### config.mk
export PLATFORM = asap7
export DESIGN_NAME = mips_exec_sequencer_flat
export DESIGN_NICKNAME = d
export VERILOG_FILES = /design/src/rtl/mips_exec_sequencer_if.sv /design/src/rtl/mips_exec_sequencer.sv /design/src/flat_wrapper.sv
export SDC_FILE = /design/constraint.sdc
export NUM_CORES = 1
export LEC_CHECK = 0
export BUFFER_PORTS_ARGS = -buffer_cell BUFx4_ASAP7_75t_R
export CORE_MARGIN = 2
export CORE_UTILIZATION = 45
export CORNER = WC
export CTS_CLUSTER_SIZE = 20
export DETAILED_ROUTE_END_ITERATION = 8
export GPL_ROUTABILITY_DRIVEN = 0
export PLACE_DENSITY = 0.67
export SYNTH_ARGS = -nofsm -noshare
export SYNTH_HDL_FRONTEND = slang
export SYNTH_SLANG_ARGS = --single-unit
### constraint.sdc
# times in ps, capacitances in fF
create_clock -name clk -period 1010 [get_ports clk]
set_input_delay 151.5 -clock clk [delete_from_list [all_inputs] [get_ports clk]]
set_output_delay 151.5 -clock clk [all_outputs]
set_load 5 [all_outputs]
### src/rtl/mips_exec_sequencer_if.sv
// Sequencer bus: board controls, core handshake and display/status signals.
// The sequencer sits on the slave side; the board/core drives the master side.
interface mips_exec_sequencer_if #(
    parameter int AW = 5,
    parameter int CW = 8
);
    logic          start;
    logic          step;
    logic          pause;
    logic          clear;
    logic          halt;
    logic          pc_branch;
    logic [AW-1:0] next_inst_addr;
    logic [AW-1:0] curr_inst_addr;
    logic          core_en;
    logic [2:0]    state;
    logic          busy;
    logic          done;
    logic          timeout;
    logic [CW-1:0] instr_count;
    logic [CW-1:0] branch_count;

    modport master (
        output start, step, pause, clear, halt, pc_branch, next_inst_addr,
        input  curr_inst_addr, core_en, state, busy, done, timeout,
               instr_count, branch_count
    );

    modport slave (
        input  start, step, pause, clear, halt, pc_branch, next_inst_addr,
        output curr_inst_addr, core_en, state, busy, done, timeout,
               instr_count, branch_count
    );
endinterface

### src/rtl/mips_exec_sequencer.sv
// Run controller for the single-cycle MIPS core: owns the PC, gates commits
// through core_en, and keeps the instruction/branch counters and watchdog.
module mips_exec_sequencer #(
    parameter int AW        = 5,
    parameter int CW        = 8,
    parameter int MAX_INSTR = 255
) (
    input logic                 clk,
    input logic                 reset,
    mips_exec_sequencer_if.slave bus
);
    typedef enum logic [2:0] {
        IDLE    = 3'd0,
        RUN     = 3'd1,
        STEP    = 3'd2,
        HALTED  = 3'd3,
        TIMEOUT = 3'd4
    } state_t;

    localparam logic [CW-1:0] MAX_COUNT = CW'(MAX_INSTR);

    state_t        state_q;
    logic [AW-1:0] pc_q;
    logic [CW-1:0] instr_q;
    logic [CW-1:0] branch_q;
    logic          active;
    logic [CW-1:0] instr_inc;
    logic [CW-1:0] branch_inc;
    logic          watchdog;

    assign active     = (state_q == RUN) || (state_q == STEP);
    assign instr_inc  = instr_q + 1'b1;
    assign branch_inc = (bus.pc_branch && (branch_q != '1)) ? branch_q + 1'b1 : branch_q;
    // The watchdog looks at the count this commit is about to produce.
    assign watchdog   = (instr_inc == MAX_COUNT);

    assign bus.core_en        = active && !bus.halt && !bus.clear;
    assign bus.curr_inst_addr = pc_q;
    assign bus.state          = state_q;
    assign bus.busy           = active;
    assign bus.done           = (state_q == HALTED);
    assign bus.timeout        = (state_q == TIMEOUT);
    assign bus.instr_count    = instr_q;
    assign bus.branch_count   = branch_q;

    // HALT in RUN/STEP never commits: PC parks on the HALT address.
    always_ff @(posedge clk or negedge reset) begin
        if (!reset) begin
            state_q  <= IDLE;
            pc_q     <= '0;
            instr_q  <= '0;
            branch_q <= '0;
        end else if (bus.clear) begin
            state_q  <= IDLE;
            pc_q     <= '0;
            instr_q  <= '0;
            branch_q <= '0;
        end else begin
            case (state_q)
                IDLE: begin
                    if (bus.start) begin
                        state_q <= RUN;
                    end else if (bus.step) begin
                        state_q <= STEP;
                    end
                end
                RUN, STEP: begin
                    if (bus.halt) begin
                        state_q <= HALTED;
                    end else begin
                        pc_q     <= bus.next_inst_addr;
                        instr_q  <= instr_inc;
                        branch_q <= branch_inc;
                        if (watchdog) begin
                            state_q <= TIMEOUT;
                        end else if ((state_q == STEP) || bus.pause) begin
                            state_q <= IDLE;
                        end
                    end
                end
                HALTED, TIMEOUT: begin
                    state_q <= state_q;
                end
                default: begin
                    state_q <= IDLE;
                end
            endcase
        end
    end
endmodule

### src/flat_wrapper.sv
// flat-port wrapper written by rule: the top's interface ports become plain ports
module mips_exec_sequencer_flat 
#(
    parameter int AW        = 5,
    parameter int CW        = 8,
    parameter int MAX_INSTR = 255
)
  (clk, reset, bus_start, bus_step, bus_pause, bus_clear, bus_halt, bus_pc_branch, bus_next_inst_addr, bus_curr_inst_addr, bus_core_en, bus_state, bus_busy, bus_done, bus_timeout, bus_instr_count, bus_branch_count);
  mips_exec_sequencer_if #(.AW(AW), .CW(CW)) bus_i ();
  input logic clk;
  input logic reset;
  input wire logic [$bits(bus_i.start)-1:0] bus_start;
  input wire logic [$bits(bus_i.step)-1:0] bus_step;
  input wire logic [$bits(bus_i.pause)-1:0] bus_pause;
  input wire logic [$bits(bus_i.clear)-1:0] bus_clear;
  input wire logic [$bits(bus_i.halt)-1:0] bus_halt;
  input wire logic [$bits(bus_i.pc_branch)-1:0] bus_pc_branch;
  input wire logic [$bits(bus_i.next_inst_addr)-1:0] bus_next_inst_addr;
  output wire logic [$bits(bus_i.curr_inst_addr)-1:0] bus_curr_inst_addr;
  output wire logic [$bits(bus_i.core_en)-1:0] bus_core_en;
  output wire logic [$bits(bus_i.state)-1:0] bus_state;
  output wire logic [$bits(bus_i.busy)-1:0] bus_busy;
  output wire logic [$bits(bus_i.done)-1:0] bus_done;
  output wire logic [$bits(bus_i.timeout)-1:0] bus_timeout;
  output wire logic [$bits(bus_i.instr_count)-1:0] bus_instr_count;
  output wire logic [$bits(bus_i.branch_count)-1:0] bus_branch_count;
  assign bus_i.start = bus_start;
  assign bus_i.step = bus_step;
  assign bus_i.pause = bus_pause;
  assign bus_i.clear = bus_clear;
  assign bus_i.halt = bus_halt;
  assign bus_i.pc_branch = bus_pc_branch;
  assign bus_i.next_inst_addr = bus_next_inst_addr;
  assign bus_curr_inst_addr = bus_i.curr_inst_addr;
  assign bus_core_en = bus_i.core_en;
  assign bus_state = bus_i.state;
  assign bus_busy = bus_i.busy;
  assign bus_done = bus_i.done;
  assign bus_timeout = bus_i.timeout;
  assign bus_instr_count = bus_i.instr_count;
  assign bus_branch_count = bus_i.branch_count;
  mips_exec_sequencer #(.AW(AW), .CW(CW), .MAX_INSTR(MAX_INSTR)) u_core (.clk(clk), .reset(reset), .bus(bus_i));
endmodule
==> reports/metrics.csv, run 1 <==
stage;metric;value;unit
cells_and_area;fin_cells;255;
sta;fin_crit;607;ps
clocking;numCtsBuffers;3;
power;ir_worst_vdd;0.535;mV
drt;first_iter_violations;36;
synth;synth-compound-area-share;0.131;
grt;grt_pass1_wl;693;µm
drt;vias;1472;
clocking;root_buffer;BUFx2;
synth;yosysMostFrequentCell;INVx1;
cells_and_area;diodes;0;
synth;synth-simple-area-share;0.239;
grt;m4_usage;0.0234;
grt;grtUsageTotal;0.0465;
grt;grt_max_degree;25;
grt;overflow;0;
cells_and_area;fin_nets;221;
cells_and_area;regArea;9.10;µm²
die;die_area;117;µm²
grt;grt_pass1_vias;1411;
clocking;clockBufferDepth;2;
worst_hold_path;hold_path_class;in2async;
clocking;cts_setup_buffers;0;
synth;ys_ff_latch;24;
critical_path;required;859;ps
synth;yosysUniqueCellTypes;30;
clocking;h-tree-depth;1;
synth;synth_area_leaders;DFFASRHQNx1 (44%), INVx1 (5.9%), AND2x2 (4.2%);
drt;wl;433;µm
sta;fin_skew;6.59;ps
drt;postRouteAntennaNets;0;
power;p_leak;334;nW
critical_path;path_cells;BUFx4, INVx1, AND2x2, AND3x1, BUFx4;
sta;slew_violations;0;
critical_path;path_max_fanout;21;
drt;dr_wl_m4;46;µm
run_status;status;completed;
sta;worst_pin_slew;198;ps
place;hpwlAfterDp;347;µm
critical_path;path_common_cell;BUFx4;
clocking;clk_pin_slew;62;ps
grt;grt_busiest_layer;M2;
drt;wl_m3;200;µm
critical_path;crit_path_start_kind;input port;
cells_and_area;syn_to_final_growth;27.4;%
flow_run;cap_violations;0;
die;fp.coreArea;43.4;µm²
synth;synth_comb_area_leader;simple AND/OR/NAND/NOR gates;
synth;syn-cell-area;20.8;µm²
synth;ys_async_sr_fraction;1.00;
place;dp_cells;251;
clocking;cts_resized;0;
drt;routed_via_density;5.77;
grt;m2_usage;0.103;
power;power_density;1990;mW/mm²
clocking;hold_buffers;0;
synth;synth_common_cells;INVx1 (28), DFFASRHQNx1 (24), BUFx2 (12);
synth;syn_inst;155;
clocking;clkLatencyLatePin;72;ps
grt;grt_use_m3;0.0865;
critical_path;crit_slowest_cell;INVx1;
sta;hold_viol_final;0;
critical_path;end_kind;output port;
drt;wl_m2;167;µm
die;die_w;10.8;µm
sta;fin_crit_sh;0.601;
synth;synth_top_area_frac;0.438;
synth;synth-seq-area-share;0.438;
die;num_rows;24;
synth;synthAdderAreaFrac;0;
die;start_util;0.479;
critical_path;r2r_slack;523;ps
cells_and_area;multi_input_area;9.16;µm²
critical_path;worstSetupPathType;in2out;
synth;postSynthAreaPerCell;0.134;µm²
synth;synth_area_leader_cell;DFFASRHQNx1;
critical_path;cp_slowest_stage_delay;93;ps
synth;ys.warnings.count;1;
critical_path;arrival;456;ps
synth;synthXorXnorAreaFrac;0.0716;
power;power;52.6;µW
die;ioPinCount;41;
cells_and_area;layout-drive-gt1-share;0.367;
place;portBuffers;40;
sta;grt_setup_unrepaired;false;
drt;detail_route.wl_per_cell;1.70;µm
clocking;cts_sinks;24;
clocking;cts_tree;done;
die;die_h;10.8;µm
drt;drtPass1Iterations;3;
sta;finalSetupTns;0;ps
drt;drc;0;
sta;slew_headroom;0.380;
synth;ys.flop_type;DFFASRHQNx1;
cells_and_area;fillerInstances;262;
sta;fmax;1650;MHz
sta;setup_viol;0;
==> state kept, by name, indices dropped and copies added (netlist names) <==
signal and count:
u_core.bus.branch_count 8, u_core.bus.instr_count 8, u_core.bus.curr_inst_addr 5, u_core.bus.state 3
==> worst paths after layout <==
check	endpoint	start	cells after the start
worst max-delay path	bus_core_en	bus_clear	5
worst min-delay path	u_core.bus.instr_count[5]	reset	1
worst max register to register	u_core.bus.branch_count[7]	u_core.bus.state[0]	5
worst min register to register	u_core.bus.branch_count[6]	u_core.bus.branch_count[7]	1
max in group asynchronous	u_core.bus.branch_count[1]	reset	1
min in group clk	u_core.bus.branch_count[6]	u_core.bus.branch_count[7]	1
==> cell type report <==
cell class,instances,area share
Multi-Input combinational cell,86,0.346
Sequential cell,24,0.344
Timing Repair Buffer,40,0.154
Tap cell,48,0.0529
Inverter,29,0.0485
Tie cell,24,0.0397
Clock buffer,4,0.0149
==> critical path: cells and delay by family <==
kind / cells / cell delay, ps
buf+inv: 3 / 184
simple gates: 2 / 116
==> metal layers <==
metal | up-vias | part of all wire
M2 | 785 | 0.39
M6 | 0 | 0
M1 | 574 | -
M7 | - | 0
M4 | 23 | 0.11
M5 | 0 | 0.042
M3 | 90 | 0.46
==> cell families after synthesis <==
logic type / count (synthesis)
AND/OR/NAND/NOR: 52
buffers and inverters: 44
AO/OA/AOI/OAI: 25
flip-flops: 24
XOR/XNOR: 9
other: 1
==> where the power goes <==
group          internal, mW  switching (mW)
Clock               0.00501         0.00653
Combinational        0.0106          0.0121
Sequential           0.0159         0.00220
==> per-stage QoR <==
stage / hold slack, ps / worst slack (ps) / area (µm²) / util
after CTS: 79.8 / 403 / 26.5 / 0.610
after global placement: 89.2 / 407 / 26.1 / 0.601
after detailed placement: 90.6 / 404 / 26.1 / 0.601
after global routing: 75.9 / 391 / 26.5 / 0.610
final: 77.6 / 403 / 26.5 / 0.610
after floorplan: 84.6 / 584 / 21.8 / -
==> cells in the final DEF, fill, tap and decap left out, types with 2 or more instances in the layout <==
cell / n
NOR3x1: 2
XNOR2x2: 5
NOR2x1: 6
OR3x1: 5
OA21x2: 4
OR2x2: 2
AND3x1: 8
BUFx2: 3
NAND2x1: 8
AO32x1: 4
AO21x1: 6
TIEHIx1: 24
XNOR2x1: 3
DFFASRHQNx1: 24
INVx1: 28
BUFx4: 40
AND2x2: 10
OR4x1: 3
OAI21x1: 3
OR5x1: 4
OA211x2: 6
(Power assumes the default switching activity.)
==> run 2, diff against run 1 <==
==> constraint.sdc (replaced) <==
# times in ps, capacitances in fF
create_clock -name clk -period 610 [get_ports clk]
set_input_delay 91.5 -clock clk [delete_from_list [all_inputs] [get_ports clk]]
set_output_delay 91.5 -clock clk [all_outputs]
set_load 5 [all_outputs]
==> reports/metrics.csv, run 2 (same netlist as run 1, synthesis figures left out) <==
stage;metric;value;unit;change
run_status;status;completed;;
critical_path;r2r_start;u_core.bus.state[0];;
die;die_h;10.8;µm;unchanged
critical_path;end_kind;output port;;
power;pwr-share-comb;0.454;;+0.017
cells_and_area;syn_to_final_growth;27.6;%;
clocking;h-tree-depth;1;;unchanged
power;intPower;48.6;µW;+55%
critical_path;r2r-end;u_core.bus.instr_count[6];;
clocking;hold_buffers;0;;unchanged
sta;grt_setup_unrepaired;false;;
clocking;cts_resized;0;;unchanged
clocking;root_buffer;BUFx2;;
critical_path;r2r_slack;169;ps;-354 ps
clocking;clk_pin_slew;68;ps;+6 ps
sta;fin_skew;8.41;ps;+1.81 ps
die;die_area;117;µm²;unchanged
cells_and_area;final_common_cell;BUFx4;;
sta;whs;15.2;ps;-62.4 ps
cells_and_area;fin_nets;223;;+0.90%
die;die_w;10.8;µm;unchanged
die;start_util;0.479;;unchanged
critical_path;worstSetupPathType;reg2out;;
drt;first_iter_violations;40;;+11%
critical_path;arrival;401;ps;-55 ps
critical_path;path_max_fanout;8;;-62%
grt;grt_max_degree;25;;unchanged
sta;setup_slack;117;ps;-285 ps
place;pre_cts_ws;177;ps;-227 ps
die;fp.coreArea;43.4;µm²;unchanged
place;portBuffers;40;;unchanged
cells_and_area;final_cell_mix;BUFx4 (40), INVx1 (28), DFFASRHQNx1 (24), TIEHIx1 (24), AND2x2 (10);;
critical_path;crit_path_start_kind;flip-flop;;
sta;fmax;2030;MHz;
drt;detail_route.wl_per_cell;1.75;µm;+3.1%
clocking;clockBufferDepth;2;;unchanged
grt;grt_pass1_vias;1477;;+4.7%
place;hpwlAfterDp;363;µm;+4.7%
grt;grt_pass1_wl;717;µm;+3.5%
power;power_density;3190;mW/mm²;+60%
clocking;clkLatencyLatePin;75;ps;+3 ps
clocking;numCtsBuffers;3;;unchanged
sta;hold_viol_final;0;;unchanged
drt;wl;450;µm;+3.9%
worst_hold_path;hold_path_class;in2async;;
place;dpl_cell_area;26.2;µm²;+0.56%
cells_and_area;fin_cells;257;;+0.78%
power;p_leak;334;nW;about the same
die;ioPinCount;41;;unchanged
sta;slew_violations;0;;unchanged
sta;fin_crit;493;ps;
drt;routed_via_density;5.96;;+3.3%
flow_run;cap_violations;0;;unchanged
cells_and_area;layout-drive-gt1-share;0.373;;+0.00606
power;switching_share;0.420;;+0.0241
sta;fin_crit_sh;0.807;;
power;ir_worst_vdd;0.774;mV;+45%
sta;finalSetupTns;0;ps;unchanged
drt;drc;0;;unchanged
clocking;cts_tree;done;;
power;p_seq_frac;0.355;;+0.011
sta;slew_headroom;0.641;;+0.262
grt;grtUsageTotal;0.0490;;+0.00254
clocking;cts_sinks;24;;unchanged
cells_and_area;fin_util;0.611;;+0.00101
die;num_rows;24;;unchanged
drt;postRouteAntennaNets;0;;unchanged
critical_path;crit_end;bus_core_en;;
critical_path;reg2regPathDepth;5;;unchanged
critical_path;cp-startpoint;u_core.bus.state[0];;
cells_and_area;diodes;0;;unchanged
power;netSwitchingPower;35.5;µW;+70%
drt;drtPass1Iterations;2;;-1
sta;worst_pin_slew;115;ps;-83.7 ps
place;dp_cells;253;;+0.80%
grt;overflow;0;;unchanged
clocking;cts_setup_buffers;0;;unchanged
drt;vias;1532;;+4.1%
cells_and_area;postLayoutCellArea;26.5;µm²;+0.17%
cells_and_area;fillerInstances;252;;-3.8%
critical_path;required;519;ps;-340 ps
power;p_clk_frac;0.192;;-0.027
sta;setup_viol;0;;unchanged
power;power;84.5;µW;+60%
==> run 2: worst max-delay path, cell delays in order, from the launching register on <==
cell         delay [ps]
DFFASRHQNx1         149
XOR2x2               74
AND3x1               49
BUFx4                51
==> run 2: how the worst min path moves through the flow <==
stage	start	endpoint	slack, ps	depth (start not counted)
2_1_floorplan	reset	u_core.bus.branch_count[0]	63	0
3_3_place_gp	u_core.bus.branch_count[7]	u_core.bus.branch_count[6]	89	1
3_5_place_dp	u_core.bus.branch_count[7]	u_core.bus.branch_count[6]	91	1
4_1_cts	reset	u_core.bus.curr_inst_addr[0]	17	1
5_1_grt	reset	u_core.bus.curr_inst_addr[3]	14	1
6_report	reset	u_core.bus.curr_inst_addr[0]	15	1
==> run 2: area by class of cell <==
class / instances / area [µm²] / area share
clock inverters: 1 / 0.0729 / 0.00275
tie cells: 24 / 1.05 / 0.0396
multi-input cells: 86 / 9.16 / 0.345
inverters: 29 / 1.28 / 0.0484
repair buffers: 42 / 4.23 / 0.160
flip-flops and latches: 24 / 9.10 / 0.343
well taps: 48 / 1.40 / 0.0528
clock buffers: 3 / 0.219 / 0.00825
==> run 2: layer usage <==
metal	vias to the layer above	track usage	wire length [µm]
M7	-	0	0
M6	0	0	0
M5	0	0.0189	22
M4	24	0.0230	52
M3	98	0.0930	203
M2	830	0.105	172
M1	580	-	-
==> run 2: power groups by stage <==
stage / clock network (mW) / logic (mW) / registers, mW
2_1_floorplan: 0 / 0.0310 / 0.0288
3_3_place_gp: 0 / 0.0383 / 0.0306
3_5_place_dp: 0 / 0.0386 / 0.0307
4_1_cts: 0.0162 / 0.0387 / 0.0300
5_1_grt: 0.0171 / 0.0403 / 0.0303
6_report: 0.0162 / 0.0383 / 0.0300
==> run 3, diff against run 2 <==
==> constraint.sdc (replaced) <==
# times in ps, capacitances in fF
create_clock -name clk -period 495 [get_ports clk]
set_input_delay 74.25 -clock clk [delete_from_list [all_inputs] [get_ports clk]]
set_output_delay 74.25 -clock clk [all_outputs]
set_load 5 [all_outputs]
==> reports/metrics.csv, run 3 (same netlist as run 1, synthesis figures left out) <==
stage;metric;value;unit;change
sta;fmax;2110;MHz;
die;die_h;10.8;µm;unchanged
cells_and_area;syn_to_final_growth;28.4;%;
grt;grt_max_degree;25;;unchanged
clocking;clk_pin_slew;63;ps;-5 ps
sta;finalSetupTns;0;ps;unchanged
drt;drc;0;;unchanged
sta;fin_skew;7.31;ps;-1.10 ps
worst_hold_path;hold_path_class;in2reg;;
clocking;numCtsBuffers;3;;unchanged
clocking;clockBufferDepth;2;;unchanged
critical_path;crit_slowest_cell;DFFASRHQNx1;;
cells_and_area;layout-drive-gt1-share;0.376;;+0.00298
grt;grt_pass1_vias;1412;;-4.4%
sta;slew_violations;0;;unchanged
clocking;cts_sinks;24;;unchanged
worst_hold_path;hold_depth;2;;
cells_and_area;fillerInstances;242;;-4.0%
worst_hold_path;min_delay_worst_endpoint;u_core.bus.state[1];;
drt;dr_wl_m4;46;µm;-12%
drt;wl_m3;201;µm;-0.99%
cells_and_area;final_common_cell;BUFx4;;
drt;detail_route.wl_per_cell;1.75;µm;about the same
sta;fin_crit_sh;0.957;;
critical_path;r2r_start;u_core.bus.state[0];;
power;ir_worst_vdd;1.15;mV;+49%
sta;grt_setup_unrepaired;false;;
cells_and_area;diodes;0;;unchanged
worst_hold_path;hp-start;bus_clear;;
critical_path;end_kind;output port;;
grt;overflow;0;;unchanged
die;start_util;0.479;;unchanged
sta;whs;17.2;ps;+1.95 ps
drt;routed_via_density;5.87;;-1.5%
run_status;status;completed;;
drt;vias;1515;;-1.1%
cells_and_area;final_cell_mix;BUFx4 (40), INVx1 (28), DFFASRHQNx1 (24), TIEHIx1 (24), AND2x2 (10);;
place;pre_cts_ws;62.8;ps;-114 ps
die;die_area;117;µm²;unchanged
sta;slew_headroom;0.634;;-0.00688
critical_path;r2r_slack;54;ps;-115 ps
clocking;cts_tree;done;;
critical_path;arrival;400;ps;about the same
drt;wl_m2;179;µm;+4.1%
sta;worst_pin_slew;117;ps;+2.20 ps
place;hpwlAfterDp;357;µm;-1.6%
clocking;root_buffer;BUFx2;;
sta;fin_crit;474;ps;
sta;setup_viol;0;;unchanged
critical_path;path_max_fanout;8;;unchanged
critical_path;crit_path_start_kind;flip-flop;;
cells_and_area;fin_nets;224;;+0.45%
clocking;clkLatencyLatePin;73;ps;-2 ps
drt;drtPass1Iterations;3;;+1
drt;first_iter_violations;15;;-63%
power;power;108;µW;+28%
critical_path;required;421;ps;-98 ps
sta;setup_slack;21.2;ps;-96.3 ps
drt;postRouteAntennaNets;0;;unchanged
critical_path;path_cells;XOR2x2, AND3x1, BUFx4;;
sta;hold_viol_final;0;;unchanged
die;fp.coreArea;43.4;µm²;unchanged
power;p_leak;337;nW;+0.95%
drt;wl;452;µm;+0.44%
clocking;h-tree-depth;1;;unchanged
critical_path;cp_slowest_stage_delay;149;ps;about the same
die;die_w;10.8;µm;unchanged
die;ioPinCount;41;;unchanged
grt;grtUsageTotal;0.0486;;-0.000479
critical_path;reg2regPathDepth;5;;unchanged
clocking;cts_resized;0;;unchanged
critical_path;worstSetupPathType;reg2out;;
flow_run;cap_violations;0;;unchanged
power;power_density;4040;mW/mm²;+27%
grt;grt_pass1_wl;709;µm;-1.1%
critical_path;r2r-end;u_core.bus.instr_count[5];;
place;portBuffers;40;;unchanged
die;num_rows;24;;unchanged
==> run 3: cell count changes in the layout (fill, tap and decap cells not counted) <==
cell | previous run | this run
BUFx8 | 0 | 1
INVx3 | 1 | 0
BUFx2 | 5 | 6
==> run 3: worst max path at each step <==
stage	from	endpoint	slack, ps	cells past startpoint
after floorplan	u_core.bus.state[0]	u_core.bus.branch_count[2]	79	7
after global placement	u_core.bus.state[0]	u_core.bus.branch_count[5]	70	5
after detailed placement	u_core.bus.state[0]	u_core.bus.branch_count[5]	63	5
after CTS	u_core.bus.state[0]	bus_core_en	22	3
after global routing	u_core.bus.state[0]	bus_core_en	8	3
final	u_core.bus.state[0]	bus_core_en	21	3
==> run 3: final cells by class <==
type                            instances  area, µm²  area share
Clock buffer                            4      0.394      0.0148
Sequential cell                        24       9.10       0.341
Tie cell                               24       1.05      0.0393
Tap cell                               48       1.40      0.0525
Timing Repair Buffer                   43       4.30       0.161
Inverter                               29       1.28      0.0481
Multi-Input combinational cell         86       9.16       0.343
==> run 3: metal layers <==
layer,vias up,share of wire,track usage
M6,0,0,0
M4,24,0.10,0.0219
M5,0,0.055,0.0189
M3,87,0.44,0.0887
M2,822,0.40,0.109
M7,-,0,0
M1,582,-,-
==> run 3: through the flow <==
step	cells	cell area, µm²	utilization
finish	258	26.7	0.615
detailed placement	253	26.2	0.604
floorplan	178	21.8	-
global route	258	26.7	0.615
global placement	253	26.2	0.604
CTS	257	26.6	0.613
==> run 3: worst max-delay path, delay by kind of cell, from the launching register on <==
kind	cells	cell delay [ps]
flip-flops	1	149
AND/OR/NAND/NOR	1	50
buffers and inverters	1	51
XOR/XNOR	1	74
==> run 3: repair_timing <==
action                     4_1_cts  5_1_grt
hold buffers                     0        1
setup endpoints to repair        0        0
setup buffers                    0        0
hold endpoints to repair         0        8
==> run 3: where the power goes <==
part / switching (mW) / internal, mW
Clock: 0.0134 / 0.0102
Combinational: 0.0250 / 0.0219
Sequential: 0.00448 / 0.0324
